File: config.mk
export PLATFORM = ihp-sg13g2
export DESIGN_NAME = out_port_buffer_flat
export DESIGN_NICKNAME = d
export VERILOG_FILES = /design/src/rtl/cpu_pkg.sv /design/src/rtl/out_port_buffer_if.sv /design/src/rtl/out_port_buffer_sync_fifo.sv /design/src/rtl/out_port_buffer.sv /design/src/flat_wrapper.sv
export SDC_FILE = /design/constraint.sdc
export NUM_CORES = 1
export LEC_CHECK = 0
export ABC_AREA = 1
export BUFFER_PORTS_ARGS = -buffer_cell sg13g2_buf_2
export CORE_ASPECT_RATIO = 1.75
export CORE_MARGIN = 22
export CORE_UTILIZATION = 40
export CTS_CLUSTER_SIZE = 5
export DETAILED_ROUTE_END_ITERATION = 7
export HOLD_SLACK_MARGIN = 0.1
export SLEW_MARGIN = 20
export SYNTH_ARGS = -nofsm -noshare
export SYNTH_HDL_FRONTEND = slang
export SYNTH_HIERARCHICAL = 1
export SYNTH_SLANG_ARGS = --single-unit
File: constraint.sdc
create_clock -name clk -period 3 [get_ports clk]
set_clock_uncertainty 0.15 [all_clocks]
set_input_delay 0.9 -clock clk [delete_from_list [all_inputs] [get_ports clk]]
set_output_delay 0.9 -clock clk [all_outputs]
set_load 0.02 [all_outputs]
File: src/rtl/cpu_pkg.sv
`default_nettype none
// ============================================================================
//  Module   : cpu_pkg
//  Purpose  : Constants shared between the cpu core and its output-side
//             stages: the datapath word width and the OUT opcode that the
//             decode stage recognises when generating the port write strobe.
//  Ports    : none (package)
//  Revision : 1.0 - initial release
// ============================================================================
package cpu_pkg;

    // Datapath word width; port words match it.
    localparam int WORD_W = 16;

    // Opcode of the OUT instruction as seen by the decode stage.
    localparam logic [3:0] c_OP_OUT = 4'hE;

    // Decode helper: true when the opcode drives an out_port write.
    function automatic logic is_out_op(input logic [3:0] opcode);
        return (opcode == c_OP_OUT);
    endfunction

endpackage
`default_nettype wire

File: src/rtl/out_port_buffer_if.sv
`default_nettype none
// ============================================================================
//  Module   : out_port_buffer_if
//  Purpose  : Bundles the core-side write path and the consumer-side
//             valid/ready path of the output port buffer.
//  Signals  : wr_en, wr_data, stall        - core writeback side
//             out_valid, out_ready,
//             out_data, out_port, count    - consumer / status side
//  Modports : slave  - the buffer itself
//             master - the environment driving it (core + consumer)
//  Revision : 1.0 - initial release
// ============================================================================
interface out_port_buffer_if #(
    parameter int WIDTH  = cpu_pkg::WORD_W,
    parameter int ADDR_W = 2
);
    logic              wr_en;
    logic [WIDTH-1:0]  wr_data;
    logic              stall;
    logic              out_valid;
    logic              out_ready;
    logic [WIDTH-1:0]  out_data;
    logic [WIDTH-1:0]  out_port;
    logic [ADDR_W:0]   count;

    modport slave (
        input  wr_en,
        input  wr_data,
        output stall,
        output out_valid,
        input  out_ready,
        output out_data,
        output out_port,
        output count
    );

    modport master (
        output wr_en,
        output wr_data,
        input  stall,
        input  out_valid,
        output out_ready,
        input  out_data,
        input  out_port,
        input  count
    );

endinterface
`default_nettype wire

File: src/rtl/out_port_buffer_sync_fifo.sv
`default_nettype none
// ============================================================================
//  Module   : sync_fifo
//  Purpose  : Generic single-clock FIFO: storage array, wrapping read/write
//             pointers and an occupancy counter that tells full from empty.
//  Ports    : clk, rst           - clock, async active-high reset
//             push_i, push_data_i - write strobe / data (caller never pushes
//                                   while full)
//             pop_i               - read strobe (caller never pops while empty)
//             head_o              - word at the read pointer (raw storage)
//             full_o, empty_o     - occupancy flags
//             count_o             - occupied entries, 0..DEPTH
//  Revision : 1.0 - initial release
// ============================================================================
module sync_fifo #(
    parameter int WIDTH  = 16,
    parameter int DEPTH  = 4,
    parameter int ADDR_W = 2
) (
    input  wire logic              clk,
    input  wire logic              rst,
    input  wire logic              push_i,
    input  wire logic [WIDTH-1:0]  push_data_i,
    input  wire logic              pop_i,
    output logic      [WIDTH-1:0]  head_o,
    output logic                   full_o,
    output logic                   empty_o,
    output logic      [ADDR_W:0]   count_o
);

    localparam logic [ADDR_W:0] c_FULL_CNT = (ADDR_W+1)'(DEPTH);

    logic [WIDTH-1:0]  mem_q [DEPTH];
    logic [ADDR_W-1:0] wr_ptr_q, wr_ptr_d;
    logic [ADDR_W-1:0] rd_ptr_q, rd_ptr_d;
    logic [ADDR_W:0]   count_q,  count_d;

    // Pointers are exactly log2(DEPTH) bits, so +1 wraps DEPTH-1 -> 0 for free.
    always_comb begin
        wr_ptr_d = wr_ptr_q;
        rd_ptr_d = rd_ptr_q;
        count_d  = count_q;
        if (push_i) begin
            wr_ptr_d = wr_ptr_q + 1'b1;
        end
        if (pop_i) begin
            rd_ptr_d = rd_ptr_q + 1'b1;
        end
        case ({push_i, pop_i})
            2'b10:   count_d = count_q + 1'b1;
            2'b01:   count_d = count_q - 1'b1;
            default: count_d = count_q;
        endcase
    end

    always_ff @(posedge clk or posedge rst) begin
        if (rst) begin
            wr_ptr_q <= '0;
            rd_ptr_q <= '0;
            count_q  <= '0;
        end else begin
            wr_ptr_q <= wr_ptr_d;
            rd_ptr_q <= rd_ptr_d;
            count_q  <= count_d;
        end
    end

    // Storage is deliberately left out of reset; count==0 masks stale words.
    always_ff @(posedge clk) begin
        if (push_i) begin
            mem_q[wr_ptr_q] <= push_data_i;
        end
    end

    assign head_o  = mem_q[rd_ptr_q];
    assign full_o  = (count_q == c_FULL_CNT);
    assign empty_o = (count_q == '0);
    assign count_o = count_q;

    a_count_bound: assert property (@(posedge clk) disable iff (rst)
        count_q <= c_FULL_CNT);
    a_no_push_full: assert property (@(posedge clk) disable iff (rst)
        !(push_i && full_o));
    a_no_pop_empty: assert property (@(posedge clk) disable iff (rst)
        !(pop_i && empty_o));

endmodule
`default_nettype wire

File: src/rtl/out_port_buffer.sv
`default_nettype none
// ============================================================================
//  Module   : out_port_buffer
//  Purpose  : Decouples OUT-instruction writes from a slow external consumer.
//             Writes are queued in a small FIFO and drained over valid/ready;
//             the last delivered word is held on out_port so the pin-level
//             behaviour of the original out_port is preserved.
//  Ports    : clk, rst  - clock, async active-high reset
//             bus       - out_port_buffer_if.slave:
//                           wr_en/wr_data/stall        core writeback side
//                           out_valid/out_ready/out_data consumer handshake
//                           out_port                     held last word
//                           count                        occupancy 0..DEPTH
//  Revision : 1.0 - initial release
// ============================================================================
module out_port_buffer
    import cpu_pkg::*;
#(
    parameter int WIDTH  = WORD_W,
    parameter int DEPTH  = 4,
    parameter int ADDR_W = 2
) (
    input  wire logic          clk,
    input  wire logic          rst,
    out_port_buffer_if.slave   bus
);

    logic              w_push;
    logic              w_pop;
    logic              w_full;
    logic              w_empty;
    logic [WIDTH-1:0]  w_head;
    logic [ADDR_W:0]   w_count;
    logic [WIDTH-1:0]  out_port_q, out_port_d;

    // A pop in the same cycle does not make room for a write when full:
    // full comes from registered count only, so there is no write-through.
    assign w_push = bus.wr_en && !w_full;
    assign w_pop  = !w_empty && bus.out_ready;

    sync_fifo #(
        .WIDTH  (WIDTH),
        .DEPTH  (DEPTH),
        .ADDR_W (ADDR_W)
    ) u_fifo (
        .clk         (clk),
        .rst         (rst),
        .push_i      (w_push),
        .push_data_i (bus.wr_data),
        .pop_i       (w_pop),
        .head_o      (w_head),
        .full_o      (w_full),
        .empty_o     (w_empty),
        .count_o     (w_count)
    );

    always_comb begin
        out_port_d = out_port_q;
        if (w_pop) begin
            out_port_d = w_head;
        end
    end

    always_ff @(posedge clk or posedge rst) begin
        if (rst) begin
            out_port_q <= '0;
        end else begin
            out_port_q <= out_port_d;
        end
    end

    assign bus.stall     = bus.wr_en && w_full;
    assign bus.out_valid = !w_empty;
    // Mask unreset storage so an empty FIFO always presents zero.
    assign bus.out_data  = w_empty ? '0 : w_head;
    assign bus.out_port  = out_port_q;
    assign bus.count     = w_count;

endmodule
`default_nettype wire
File: src/flat_wrapper.sv
// flat-port wrapper written by rule: the top's interface ports become plain ports
module out_port_buffer_flat import cpu_pkg::*;
#(
    parameter int WIDTH  = WORD_W,
    parameter int DEPTH  = 4,
    parameter int ADDR_W = 2
)
  (clk, rst, bus_wr_en, bus_wr_data, bus_stall, bus_out_valid, bus_out_ready, bus_out_data, bus_out_port, bus_count);
  out_port_buffer_if #(.WIDTH(WIDTH), .ADDR_W(ADDR_W)) bus_i ();
  input  wire logic clk;
  input  wire logic rst;
  input wire logic [$bits(bus_i.wr_en)-1:0] bus_wr_en;
  input wire logic [$bits(bus_i.wr_data)-1:0] bus_wr_data;
  output wire logic [$bits(bus_i.stall)-1:0] bus_stall;
  output wire logic [$bits(bus_i.out_valid)-1:0] bus_out_valid;
  input wire logic [$bits(bus_i.out_ready)-1:0] bus_out_ready;
  output wire logic [$bits(bus_i.out_data)-1:0] bus_out_data;
  output wire logic [$bits(bus_i.out_port)-1:0] bus_out_port;
  output wire logic [$bits(bus_i.count)-1:0] bus_count;
  assign bus_i.wr_en = bus_wr_en;
  assign bus_i.wr_data = bus_wr_data;
  assign bus_stall = bus_i.stall;
  assign bus_out_valid = bus_i.out_valid;
  assign bus_i.out_ready = bus_out_ready;
  assign bus_out_data = bus_i.out_data;
  assign bus_out_port = bus_i.out_port;
  assign bus_count = bus_i.count;
  out_port_buffer #(.WIDTH(WIDTH), .DEPTH(DEPTH), .ADDR_W(ADDR_W)) u_core (.clk(clk), .rst(rst), .bus(bus_i));
endmodule
File: ihp-sg13g2_excerpts/config.mk
# From ihp-sg13g2/config.mk (excerpt)
# A value set with ?= is a default, which the design's own settings replace.
export DONT_USE_CELLS += \
sg13g2_lgcp_1 \
sg13g2_sighold \
sg13g2_slgcp_1 \
sg13g2_dfrbp_2
export IO_PLACER_V ?= Metal2
export IO_PLACER_H ?= Metal3
export CORE_MARGIN ?= 17.5
export PLACE_DENSITY ?= 0.65
export MIN_ROUTING_LAYER    ?= Metal2
export MAX_ROUTING_LAYER    ?= Metal5
File: ihp-sg13g2_excerpts/tech.lef
# From ihp-sg13g2/lef/sg13g2_tech.lef (excerpt)
LAYER Metal1
  TYPE ROUTING ;
  DIRECTION HORIZONTAL ;
  PITCH 0.42 ;
  WIDTH 0.16 ;
END Metal1
LAYER Metal2
  TYPE ROUTING ;
  DIRECTION VERTICAL ;
  PITCH 0.48 ;
  WIDTH 0.20 ;
END Metal2
LAYER Metal3
  TYPE ROUTING ;
  DIRECTION HORIZONTAL ;
  PITCH 0.42 ;
  WIDTH 0.20 ;
END Metal3
LAYER Metal4
  TYPE ROUTING ;
  DIRECTION VERTICAL ;
  PITCH 0.48 ;
  WIDTH 0.20 ;
END Metal4
LAYER Metal5
  TYPE ROUTING ;
  DIRECTION HORIZONTAL ;
  PITCH 0.42 ;
  WIDTH 0.20 ;
END Metal5
# From ihp-sg13g2/lef/sg13g2_stdcell.lef (excerpt)
SITE CoreSite
  CLASS CORE ;
  SIZE 0.48 BY 3.78 ;
END CoreSite
File: ihp-sg13g2_excerpts/setRC.tcl
# From ihp-sg13g2/setRC.tcl (excerpt)
# kohm/um and pF/um, for estimates until the routed wires are extracted.
set_layer_rc -layer Metal2 -resistance 2.53519E-03 -capacitance 1.69121E-04
set_layer_rc -layer Metal3 -resistance 1.54329E-03 -capacitance 1.82832E-04
set_layer_rc -layer Metal4 -resistance 6.31424E-04 -capacitance 1.66454E-04
set_layer_rc -layer Metal5 -resistance 6.84051E-04 -capacitance 8.57431E-05
set_wire_rc -signal -resistance 2.07259E-03 -capacitance 1.73072E-04
set_wire_rc -clock -resistance 2.48603E-03 -capacitance 1.44812E-04
File: ihp-sg13g2_excerpts/cells.lib
/* An excerpt, not the whole library; the values are those that the flow read. It holds, for a
   selection of cell families, the type with the most total area after synthesis (run 1). It also
   covers part of the worst setup path after layout (run 1). Delay tables are given for some arcs of
   that path. Where several tables fit an arc's edges, the slowest sets its delay; tables that set
   no delay on this path are left out. Further tables are examples, with their first few index
   points only. Everything else is left out. */
/* ihp-sg13g2/lib/sg13g2_stdcell_typ_1p20V_25C.lib */
library (sg13g2_stdcell_typ_1p20V_25C) {
  delay_model : table_lookup;
  capacitive_load_unit (1,pf);
  leakage_power_unit : "1pW";
  time_unit : "1ns";
  voltage_unit : "1V";
  nom_temperature : 25;
  nom_voltage : 1.2;
  operating_conditions (sg13g2_stdcell_typ_1p20V_25C) {
    process : 1;
    temperature : 25;
    voltage : 1.2;
  }
  lu_table_template (TIMING_DELAY_7x7ds1) {
    variable_1 : input_net_transition;
    variable_2 : total_output_net_capacitance;
  }
  power_lut_template (passive_POWER_7x1ds1) {
    variable_1 : input_transition_time;
  }
  cell (sg13g2_a21oi_1) {
    area : 9.072;
    cell_leakage_power : 114.477;
    pin (Y) {
      direction : "output";
      function : "!((A1*A2)+B1)";
      max_capacitance : 0.3;
    }
    pin (A1) {
      direction : "input";
      capacitance : 0.00301392;
      rise_capacitance : 0.00298592;
      fall_capacitance : 0.00304192;
    }
    pin (A2) {
      direction : "input";
      capacitance : 0.00304949;
      rise_capacitance : 0.00309582;
      fall_capacitance : 0.00300316;
    }
    pin (B1) {
      direction : "input";
      capacitance : 0.00287829;
      rise_capacitance : 0.0029488;
      fall_capacitance : 0.00280779;
    }
  }
  cell (sg13g2_a22oi_1) {
    area : 10.8486;
    pin (Y) {
      direction : "output";
      function : "!((A1*A2)+(B1*B2))";
      max_capacitance : 0.3;
      timing () {
        related_pin : "A1";
        timing_sense : negative_unate;
        timing_type : combinational;
        when : "(A2 * B1)";
        cell_rise (TIMING_DELAY_7x7ds1) {
          index_1 ("0.0186, 0.0966, 0.174, 0.3294, 0.6408, 1.263, 2.5074");
          index_2 ("0.001, 0.0234, 0.039, 0.0648, 0.108, 0.18, 0.3");
          values ( \
            "0.0540753, 0.18555, 0.275741, 0.42466, 0.673304, 1.08868, 1.77972", \
            "0.082028, 0.218856, 0.30942, 0.458536, 0.708053, 1.12288, 1.8149", \
            "0.0986505, 0.246579, 0.337953, 0.48735, 0.737021, 1.15301, 1.84438", \
            "0.11957, 0.295256, 0.392474, 0.545019, 0.79541, 1.21098, 1.90293", \
            "0.143134, 0.372397, 0.485575, 0.65223, 0.911946, 1.33081, 2.02332", \
            "0.166266, 0.481339, 0.623826, 0.822824, 1.11447, 1.55669, 2.25885", \
            "0.194289, 0.6241, 0.817698, 1.07641, 1.43095, 1.94219, 2.70033" \
          );
        }
      }
    }
    pin (A1) {
      direction : "input";
      capacitance : 0.00310361;
      rise_capacitance : 0.00308057;
      fall_capacitance : 0.00312665;
    }
    pin (A2) {
      direction : "input";
      capacitance : 0.00309569;
      rise_capacitance : 0.00314706;
      fall_capacitance : 0.00304433;
    }
    pin (B1) {
      direction : "input";
      capacitance : 0.00303787;
      rise_capacitance : 0.00317505;
      fall_capacitance : 0.0029007;
    }
    pin (B2) {
      direction : "input";
      capacitance : 0.00301539;
      rise_capacitance : 0.00307879;
      fall_capacitance : 0.002952;
    }
  }
  cell (sg13g2_buf_2) {
    area : 9.072;
    pin (X) {
      direction : "output";
      function : "A";
      max_capacitance : 0.6;
      timing () {
        related_pin : "A";
        timing_sense : positive_unate;
        timing_type : combinational;
        cell_rise (TIMING_DELAY_7x7ds1) {
          index_1 ("0.0186, 0.0966, 0.174, 0.3294, 0.6408, 1.263, 2.5074");
          index_2 ("0.001, 0.0468, 0.078, 0.1296, 0.216, 0.36, 0.6");
          values ( \
            "0.0560683, 0.126202, 0.169967, 0.241918, 0.362315, 0.562233, 0.895548", \
            "0.0935084, 0.164723, 0.20844, 0.280341, 0.400506, 0.601202, 0.934418", \
            "0.117733, 0.190429, 0.234213, 0.306203, 0.42641, 0.626761, 0.960431", \
            "0.152792, 0.229717, 0.272788, 0.344359, 0.46425, 0.664215, 0.997503", \
            "0.200937, 0.287749, 0.330368, 0.401223, 0.520785, 0.719891, 1.05289", \
            "0.26609, 0.368462, 0.411913, 0.48229, 0.601108, 0.800279, 1.13212", \
            "0.354724, 0.48041, 0.528316, 0.600564, 0.719995, 0.917843, 1.24889" \
          );
        }
      }
    }
    pin (A) {
      direction : "input";
      capacitance : 0.00261926;
      rise_capacitance : 0.002663;
      fall_capacitance : 0.00257552;
    }
  }
  cell (sg13g2_dfrbpq_1) {
    area : 48.9888;
    cell_leakage_power : 510.516;
    pin (Q) {
      direction : "output";
      function : "IQ";
      max_capacitance : 0.3;
    }
    pin (CLK) {
      direction : "input";
      capacitance : 0.00276968;
      rise_capacitance : 0.00296935;
      fall_capacitance : 0.00253673;
      internal_power () {
        rise_power (passive_POWER_7x1ds1) {
          index_1 ("0.0186, 0.0966, 0.174");
          values ( \
            "0.0110468, 0.0106605, 0.0106869" \
          );
        }
      }
    }
    pin (D) {
      direction : "input";
      capacitance : 0.00141962;
      rise_capacitance : 0.00140953;
      fall_capacitance : 0.00142972;
    }
    pin (RESET_B) {
      direction : "input";
      capacitance : 0.00508666;
      rise_capacitance : 0.00509659;
      fall_capacitance : 0.00507838;
    }
    ff (IQ,IQN) {
      clear : "RESET_B'";
      clocked_on : "CLK";
      next_state : "D";
    }
  }
  cell (sg13g2_nand2_1) {
    area : 7.2576;
    cell_leakage_power : 81.2456;
    pin (Y) {
      direction : "output";
      function : "!(A*B)";
      max_capacitance : 0.3;
    }
    pin (A) {
      direction : "input";
      capacitance : 0.00288593;
      rise_capacitance : 0.00292764;
      fall_capacitance : 0.00284422;
    }
    pin (B) {
      direction : "input";
      capacitance : 0.00297812;
      rise_capacitance : 0.00309603;
      fall_capacitance : 0.0028602;
    }
  }
  cell (sg13g2_o21ai_1) {
    area : 9.072;
    cell_leakage_power : 126.64;
    pin (Y) {
      direction : "output";
      function : "!((A1+A2)*B1)";
      max_capacitance : 0.3;
    }
    pin (A1) {
      direction : "input";
      capacitance : 0.00337155;
      rise_capacitance : 0.00346418;
      fall_capacitance : 0.00327892;
    }
    pin (A2) {
      direction : "input";
      capacitance : 0.0033406;
      rise_capacitance : 0.00352754;
      fall_capacitance : 0.00315366;
    }
    pin (B1) {
      direction : "input";
      capacitance : 0.00320963;
      rise_capacitance : 0.00329962;
      fall_capacitance : 0.00311964;
    }
  }
}
* Cells and area after synthesis (run 1), for the excerpt's cell types
Instances and area:
- dfrbpq_1 | count 87, area 4262.0 µm²
- nand2_1 | count 118, area 856.4 µm²
- o21ai_1 | count 64, area 580.6 µm²
- a21oi_1 | count 33, area 299.4 µm²
- a22oi_1 | count 16, area 173.6 µm²
- buf_2 | count 12, area 108.9 µm²
- types not in the excerpt (17) | count 119, area 1210.2 µm²
- all cells | count 449, area 7491.1 µm²

* Worst setup path after layout (run 1), arc by arc
With extracted wires. A load is pins plus wire; the timer also models wire resistance, so a delay can differ from the table's value at that load.
Launch: path kind flip-flop to output port, launch clock arrival 0.2924 ns
Arc by arc:
- dfrbpq_1 | pins CLK->Q, edges rise->rise, wire delay to the input 0.0000 ns, input transition 0.0284 ns, load 0.0153 pF, arc delay 0.2026 ns
- buf_1 | pins A->X, edges rise->rise, wire delay to the input 0.0002 ns, input transition 0.0703 ns, load 0.0328 pF, arc delay 0.1640 ns
- buf_1 | pins A->X, edges rise->rise, wire delay to the input 0.0003 ns, input transition 0.1395 ns, load 0.0288 pF, arc delay 0.1760 ns
- buf_1 | pins A->X, edges rise->rise, wire delay to the input 0.0005 ns, input transition 0.1237 ns, load 0.0322 pF, arc delay 0.1812 ns
- a21oi_1 | pins A1->Y, edges rise->fall, wire delay to the input 0.0002 ns, input transition 0.1373 ns, load 0.0088 pF, arc delay 0.1190 ns
- a22oi_1 | pins A1->Y, edges fall->rise, wire delay to the input 0.0001 ns, input transition 0.0855 ns, load 0.0092 pF, arc delay 0.1280 ns
- nor2b_1 | pins B_N->Y, edges rise->rise, wire delay to the input 0.0001 ns, input transition 0.1154 ns, load 0.0047 pF, arc delay 0.1322 ns
- buf_2 | pins A->X, edges rise->rise, wire delay to the input 0.0000 ns, input transition 0.0726 ns, load 0.0245 pF, arc delay 0.1180 ns
At the end point: arrival 1.5154 ns, data required time 1.9500 ns, slack 0.4346 ns

==> results of run 1 <==
sequential cells by signal, indices dropped and copies added, names as in the netlist:
name                    flops
u_core/u_fifo/mem_q        64
u_core/u_fifo/count_o       3
u_core/u_fifo/wr_ptr_q      2
u_core/u_fifo/rd_ptr_q      2
u_core/bus.out_port        16
per-stage QoR:
| step | instance area [um^2] | setup WS, ns | instances | hold WS (ns) |
|---|---|---|---|---|
| after global placement | 8380 | 0.810 | 582 | 0.125 |
| after floorplan | 7950 | 0.932 | 512 | 0.118 |
| after CTS | 9180 | 0.446 | 608 | 0.138 |
| after detailed placement | 8380 | 0.769 | 582 | 0.129 |
| after global routing | 9180 | 0.303 | 608 | 0.148 |
| final | 9180 | 0.435 | 608 | 0.133 |
final cells by class:
type	instances	area [um^2]	share of cell area [%]
flip-flops and latches	87	4260	46.5
inverters	28	187	2.04
repair buffers	100	831	9.06
clock buffers	17	749	8.17
clock inverters	9	49.0	0.534
multi-input cells	303	2630	28.7
tie cells	64	464	5.06
kinds of logic after synthesis:
logic type	synth area share (%)
other	0.0969
buffers and inverters	7.87
XOR/XNOR	1.16
flip-flops	56.9
AND/OR/NAND/NOR	19.9
AO/OA/AOI/OAI	14.1
critical path, stage by stage, from the launching register on:
cell	delay [ns]
sg13g2_dfrbpq_1	0.20
sg13g2_buf_1	0.16
sg13g2_buf_1	0.18
sg13g2_buf_1	0.18
sg13g2_a21oi_1	0.12
sg13g2_a22oi_1	0.13
sg13g2_nor2b_1	0.13
sg13g2_buf_2	0.12
cell usage in the layout, fill, tap and decap left out:
cell             instances
sg13g2_a21oi_1          33
sg13g2_a22oi_1          16
sg13g2_buf_1            42
sg13g2_buf_16           16
sg13g2_buf_2            58
sg13g2_buf_8             1
sg13g2_dfrbpq_1         87
sg13g2_inv_1            33
sg13g2_inv_16            1
sg13g2_inv_2             3
sg13g2_nand2_1         118
sg13g2_nand2_2          21
sg13g2_nand3_1          19
sg13g2_nand3b_1          1
sg13g2_nor2_1            4
sg13g2_nor2_2            1
sg13g2_nor2b_1          18
sg13g2_nor3_1            2
sg13g2_o21ai_1          64
sg13g2_tiehi            64
sg13g2_xnor2_1           4
sg13g2_xor2_1            2
how the worst max path moves through the flow:
stage | depth (start not counted) | start | slack, ns | end
6_report | 7 | u_core/u_fifo/rd_ptr_q[0] | 0.43 | bus_out_data[4]
5_1_grt | 7 | u_core/u_fifo/rd_ptr_q[0] | 0.30 | bus_out_data[4]
4_1_cts | 7 | u_core/u_fifo/rd_ptr_q[0] | 0.45 | bus_out_data[4]
3_5_place_dp | 8 | bus_wr_en | 0.77 | u_core/u_fifo/mem_q[0][2]
3_3_place_gp | 5 | bus_wr_en | 0.81 | u_core/u_fifo/mem_q[1][11]
2_1_floorplan | 2 | bus_wr_en | 0.93 | bus_stall
routing by layer:
metal | part of all wire, % | vias up | track usage (%)
Metal1 | - | 1786 | -
Metal2 | 58 | 1484 | 16.6
Metal3 | 41 | 42 | 8.61
Metal4 | 1.2 | 0 | 0
Metal5 | 0 | - | 0
power by group through the flow:
stage               Clock, W  Sequential (W)  Combinational [W]
global placement           0         0.00252            0.00152
global route         0.00123         0.00256            0.00173
detailed placement         0         0.00253            0.00155
finish               0.00117         0.00252            0.00154
floorplan                  0         0.00253            0.00105
CTS                  0.00119         0.00252            0.00156
==> results.json, run 1 <==
{
  "outcome": "finished, violations left",
  "failing_checks": "fanout limit",
  "worst_setup_hold_path_clk_slew_ns": 0.03,
  "required_ns": 1.95,
  "max-clock-path-buffers": 2,
  "core_rows": 47,
  "starting_density_of_the_core_pct": 40.9,
  "wl_metal4_um": 162,
  "synth-seq-area-share_pct": 56.9,
  "grt_start_max_net_pins": 17,
  "worstReg2RegEnd": "u_core/u_fifo/count_o[2]",
  "routed_wl_um": 14000,
  "antenna_violations_before_repair": 0,
  "gp_congestion": 0.505,
  "worstPathArrival_ns": 1.52,
  "crit_fanout": 8,
  "drt_first_pass_iters": 4,
  "tightestPinTransition_ns": 0.489,
  "r2r-start": "u_core/u_fifo/count_o[0]",
  "hpwlAfterDp_um": 11200,
  "synth_top_cells_by_area": "sg13g2_dfrbpq_1 57%, sg13g2_nand2_1 11%, sg13g2_o21ai_1 7.8%",
  "num-fill-cells": 1125,
  "cell_count_after_synthesis": 449,
  "post_cts_resized": 0,
  "netlist_area_um2": 7490,
  "finalSetupTns_ns": 0,
  "postLayoutCoreUtil_pct": 50.0,
  "clock_latency_ns": 0.30,
  "cts.hold.buffers_added": 0,
  "worst_hold_startpoint": "u_core/bus.out_port[14]",
  "synth_ff_type": "sg13g2_dfrbpq_1",
  "period_minus_slack_ns": 2.57,
  "timing.final.hold_violations": 0,
  "worst_ir_drop_vdd_mv": 4.04,
  "netSwitchingFraction_pct": 29.0,
  "library_cells_used_by_synthesis": 23,
  "cts_setup_buffers": 0,
  "power.clock.fraction_pct": 22.4,
  "first_global_vias": 3459,
  "min_path_cells": 2,
  "max-cap-violations": 0,
  "ctsRootBufferMaster": "sg13g2_buf_8",
  "fp.coreArea_um2": 18300,
  "final_nets": 621,
  "p_int_w": 0.00371,
  "ant_nets": 0,
  "drv_fanout": 1,
  "metal3_length_um": 5730,
  "p_sw_w": 0.00152,
  "synth_area_per_cell_um2": 16.7,
  "min_to": "u_core/bus.out_port[14]",
  "floorplan.die.width_um": 147,
  "seq_power_share_pct": 48.2,
  "detail_route.wl_per_cell_um": 23.0,
  "grt_remaining_overflow": 0,
  "timing.critical_path.from_type": "flop",
  "ioPinCount": 57,
  "cts_tree": "done",
  "num_tap_cells": 0,
  "combPwrFrac_pct": 29.4,
  "max_slew_margin_pct": 80.5,
  "die_y_um": 225,
  "vias": 3312,
  "cts.sinks": 87,
  "wl_metal2_um": 8120,
  "holdCritPathClass": "flop to flop",
  "grt_use_total_pct": 6.08,
  "timing.reg2reg.setup_slack_ns": 1.13,
  "cp-end-kind": "output pin",
  "antenna_cells": 0,
  "post-layout-total-power_w": 0.00523,
  "post_synth_most_frequent_cells": "118 x sg13g2_nand2_1, 87 x sg13g2_dfrbpq_1, 64 x sg13g2_o21ai_1, 33 x sg13g2_a21oi_1, 24 x sg13g2_inv_1",
  "place.port_buffers": 56,
  "final_min_period_over_clock_period_pct": 85.5,
  "flow.area_growth_from_synthesis_pct": 22.5,
  "number_of_violations_reported_at_the_end_of_detailed_routing_iteration_0": 128,
  "synth_top_cell_area_share_pct": 56.9,
  "drive_above_1_share_pct": 16.6,
  "wire_length_of_the_first_global_routing_pass_um": 22200,
  "vias_per_cell": 5.45,
  "synth.largest_area_cell": "sg13g2_dfrbpq_1",
  "synth.yosys.warnings": 5,
  "setup_violating_endpoint_count_in_the_final_report": 0,
  "die_area_um2": 33200,
  "worst-r2r-cell-count": 9,
  "htree_num_levels": 4,
  "cts-buffers-inserted": 17,
  "post-synth-top-count-cell": "sg13g2_nand2_1",
  "detail_route.drc_violations": 0,
  "crit_type": "flop to output pin",
  "timing.final.max_slew_violations": 0,
  "setup_repair_after_global_routing_missed_its_margin": "no",
  "power.density_nw_per_um2": 570,
  "synth.ff_latch_count": 87,
  "max_clock_freq_mhz": 390,
  "p_leak_nw": 614
}
No activity file was read; power rests on OpenSTA's default activity.
==> run 2, diff against run 1 <==
PLACE_DENSITY = 0.71   (was default)
==> run 2 against run 1 <==
- the run still ends with fanout limit unresolved
- die area stayed put
- wire length decreased by 0.41%
- utilization decreased by 0.13 points
- critical path depth down 3
- first-iteration DRC count grew 45%
- combinational power about the same
- maximum frequency grew 0.60%
==> results.json, run 2 (synthesis results as in run 1) <==
{
  "timing.reg2reg.setup_slack_ns": 1.14,
  "worst_hold_startpoint": "u_core/bus.out_port[15]",
  "cts-buffers-inserted": 17,
  "num_tap_cells": 0,
  "p_leak_nw": 629,
  "final_min_period_over_clock_period_pct": 85.0,
  "drv_fanout": 1,
  "final_common_cell": "sg13g2_nand2_1",
  "r2r-start": "u_core/u_fifo/count_o[0]",
  "required_ns": 1.95,
  "post_cts_resized": 0,
  "failing_checks": "fanout limit",
  "ctsRootBufferMaster": "sg13g2_buf_8",
  "drt_first_pass_iters": 4,
  "final_nets": 618,
  "worst_path_largest_cell_delay_ns": 0.42,
  "crit_type": "flop to output pin",
  "wl_metal2_um": 7950,
  "layout.cells.most_common_list": "118 x sg13g2_nand2_1, 87 x sg13g2_dfrbpq_1, 64 x sg13g2_o21ai_1, 64 x sg13g2_tiehi, 57 x sg13g2_buf_2",
  "first_global_vias": 3371,
  "flow.area_growth_from_synthesis_pct": 22.2,
  "max-clock-path-buffers": 2,
  "worst_setup_hold_path_clk_slew_ns": 0.03,
  "crit_fanout": 7,
  "number_of_buffer_and_inverter_instances_along_the_worst_setup_path": 2,
  "detail_route.drc_violations": 0,
  "worstPathArrival_ns": 1.50,
  "gp_congestion": 0.497,
  "period_minus_slack_ns": 2.55,
  "setup_repair_after_global_routing_missed_its_margin": "no",
  "timing.final.max_slew_violations": 0,
  "power.density_nw_per_um2": 571,
  "floorplan.die.width_um": 147,
  "outcome": "finished, violations left",
  "cts_tree": "done",
  "ioPinCount": 57,
  "place.port_buffers": 56,
  "holdWs_ns": 0.134,
  "htree_num_levels": 4,
  "ant_nets": 0,
  "cp-end-kind": "output pin",
  "starting_density_of_the_core_pct": 40.9,
  "timing.critical_path.from_type": "flop",
  "clock_latency_ns": 0.30,
  "post-layout-total-power_w": 0.00522,
  "cpMaxStageDelayCell": "sg13g2_nor3_1",
  "layoutNonFillerInstCount": 605,
  "max_slew_margin_pct": 80.9,
  "cts.hold.buffers_added": 0,
  "antenna_violations_before_repair": 0,
  "metal3_length_um": 5530,
  "number_of_violations_reported_at_the_end_of_detailed_routing_iteration_0": 186,
  "detail_route.wl_per_cell_um": 23.1,
  "cts.sinks": 87,
  "wl_metal4_um": 479,
  "grt_use_total_pct": 5.92,
  "tightestPinTransition_ns": 0.480,
  "antenna_cells": 0,
  "grt_start_max_net_pins": 17,
  "vias_per_cell": 5.55,
  "timing.final.hold_violations": 0,
  "worst_ir_drop_vdd_mv": 6.58,
  "fp.coreArea_um2": 18300,
  "wire_length_of_the_first_global_routing_pass_um": 21700,
  "hpwlAfterDp_um": 11100,
  "finalSetupTns_ns": 0,
  "cts_setup_buffers": 0,
  "max_clock_freq_mhz": 392,
  "die_y_um": 225,
  "routed_wl_um": 14000,
  "die_area_um2": 33200,
  "setup.worst_path.start": "u_core/u_fifo/count_o[0]",
  "max_flop_register": "u_core/u_fifo/mem_q",
  "setup_violating_endpoint_count_in_the_final_report": 0,
  "crit_family": "simple AND/OR/NAND/NOR gates",
  "max-cap-violations": 0,
  "holdCritPathClass": "flop to flop",
  "drive_above_1_share_pct": 16.5,
  "critical_path_cell_by_cell": "nor3_1 > buf_1 > nor2b_1 > buf_2",
  "largest_register_ffs": 64,
  "vias": 3357,
  "place.detailed.instances": 579,
  "grt_remaining_overflow": 0,
  "core_rows": 47
}
==> run 2: path summary, 6_finish.rpt <==
| check | depth (start not counted) | end |
|---|---|---|
| worst max-delay path | 4 | bus_out_data[6] |
| worst min-delay path | 2 | u_core/bus.out_port[15] |
| worst max register to register | 9 | u_core/u_fifo/count_o[1] |
| worst min register to register | 2 | u_core/bus.out_port[15] |
| max in group asynchronous | 4 | u_core/bus.out_port[6] |
| min in group asynchronous | 2 | u_core/bus.out_port[12] |
==> run 2: routing by layer <==
layer | GRT usage (%) | up-vias | share of wire, %
Metal1 | - | 1784 | -
Metal2 | 16.5 | 1500 | 57
Metal3 | 8.19 | 73 | 40
Metal4 | 0 | 0 | 3.4
Metal5 | 0 | - | 0
==> run 2: stage by stage <==
step	utilization, %	cell area, um^2	setup WS, ns
CTS	49.9	9150	0.407
global placement	45.6	8350	0.736
finish	49.9	9150	0.450
global route	49.9	9150	0.286
detailed placement	45.6	8350	0.716
floorplan	-	7950	0.932
==> run 2: area by class of cell <==
type / instances / area (um^2)
multi-input cells: 303 / 2630
inverters: 28 / 187
clock inverters: 9 / 49.0
clock buffers: 17 / 749
flip-flops and latches: 87 / 4260
fillers: 1069 / 9180
tie cells: 64 / 464
repair buffers: 97 / 807
==> run 2: worst min-delay path, stage by stage, from the launching register on <==
cell and delay [ns]:
sg13g2_dfrbpq_1 0.17, sg13g2_nand2_1 0.04, sg13g2_nand2_1 0.04
==> run 2: report_power, final <==
| group | internal, W | switching [W] | total (W) |
|---|---|---|---|
| Clock | 0.000806 | 0.000358 | 0.00117 |
| Combinational | 0.000585 | 0.000954 | 0.00154 |
| Sequential | 0.00231 | 0.000204 | 0.00252 |
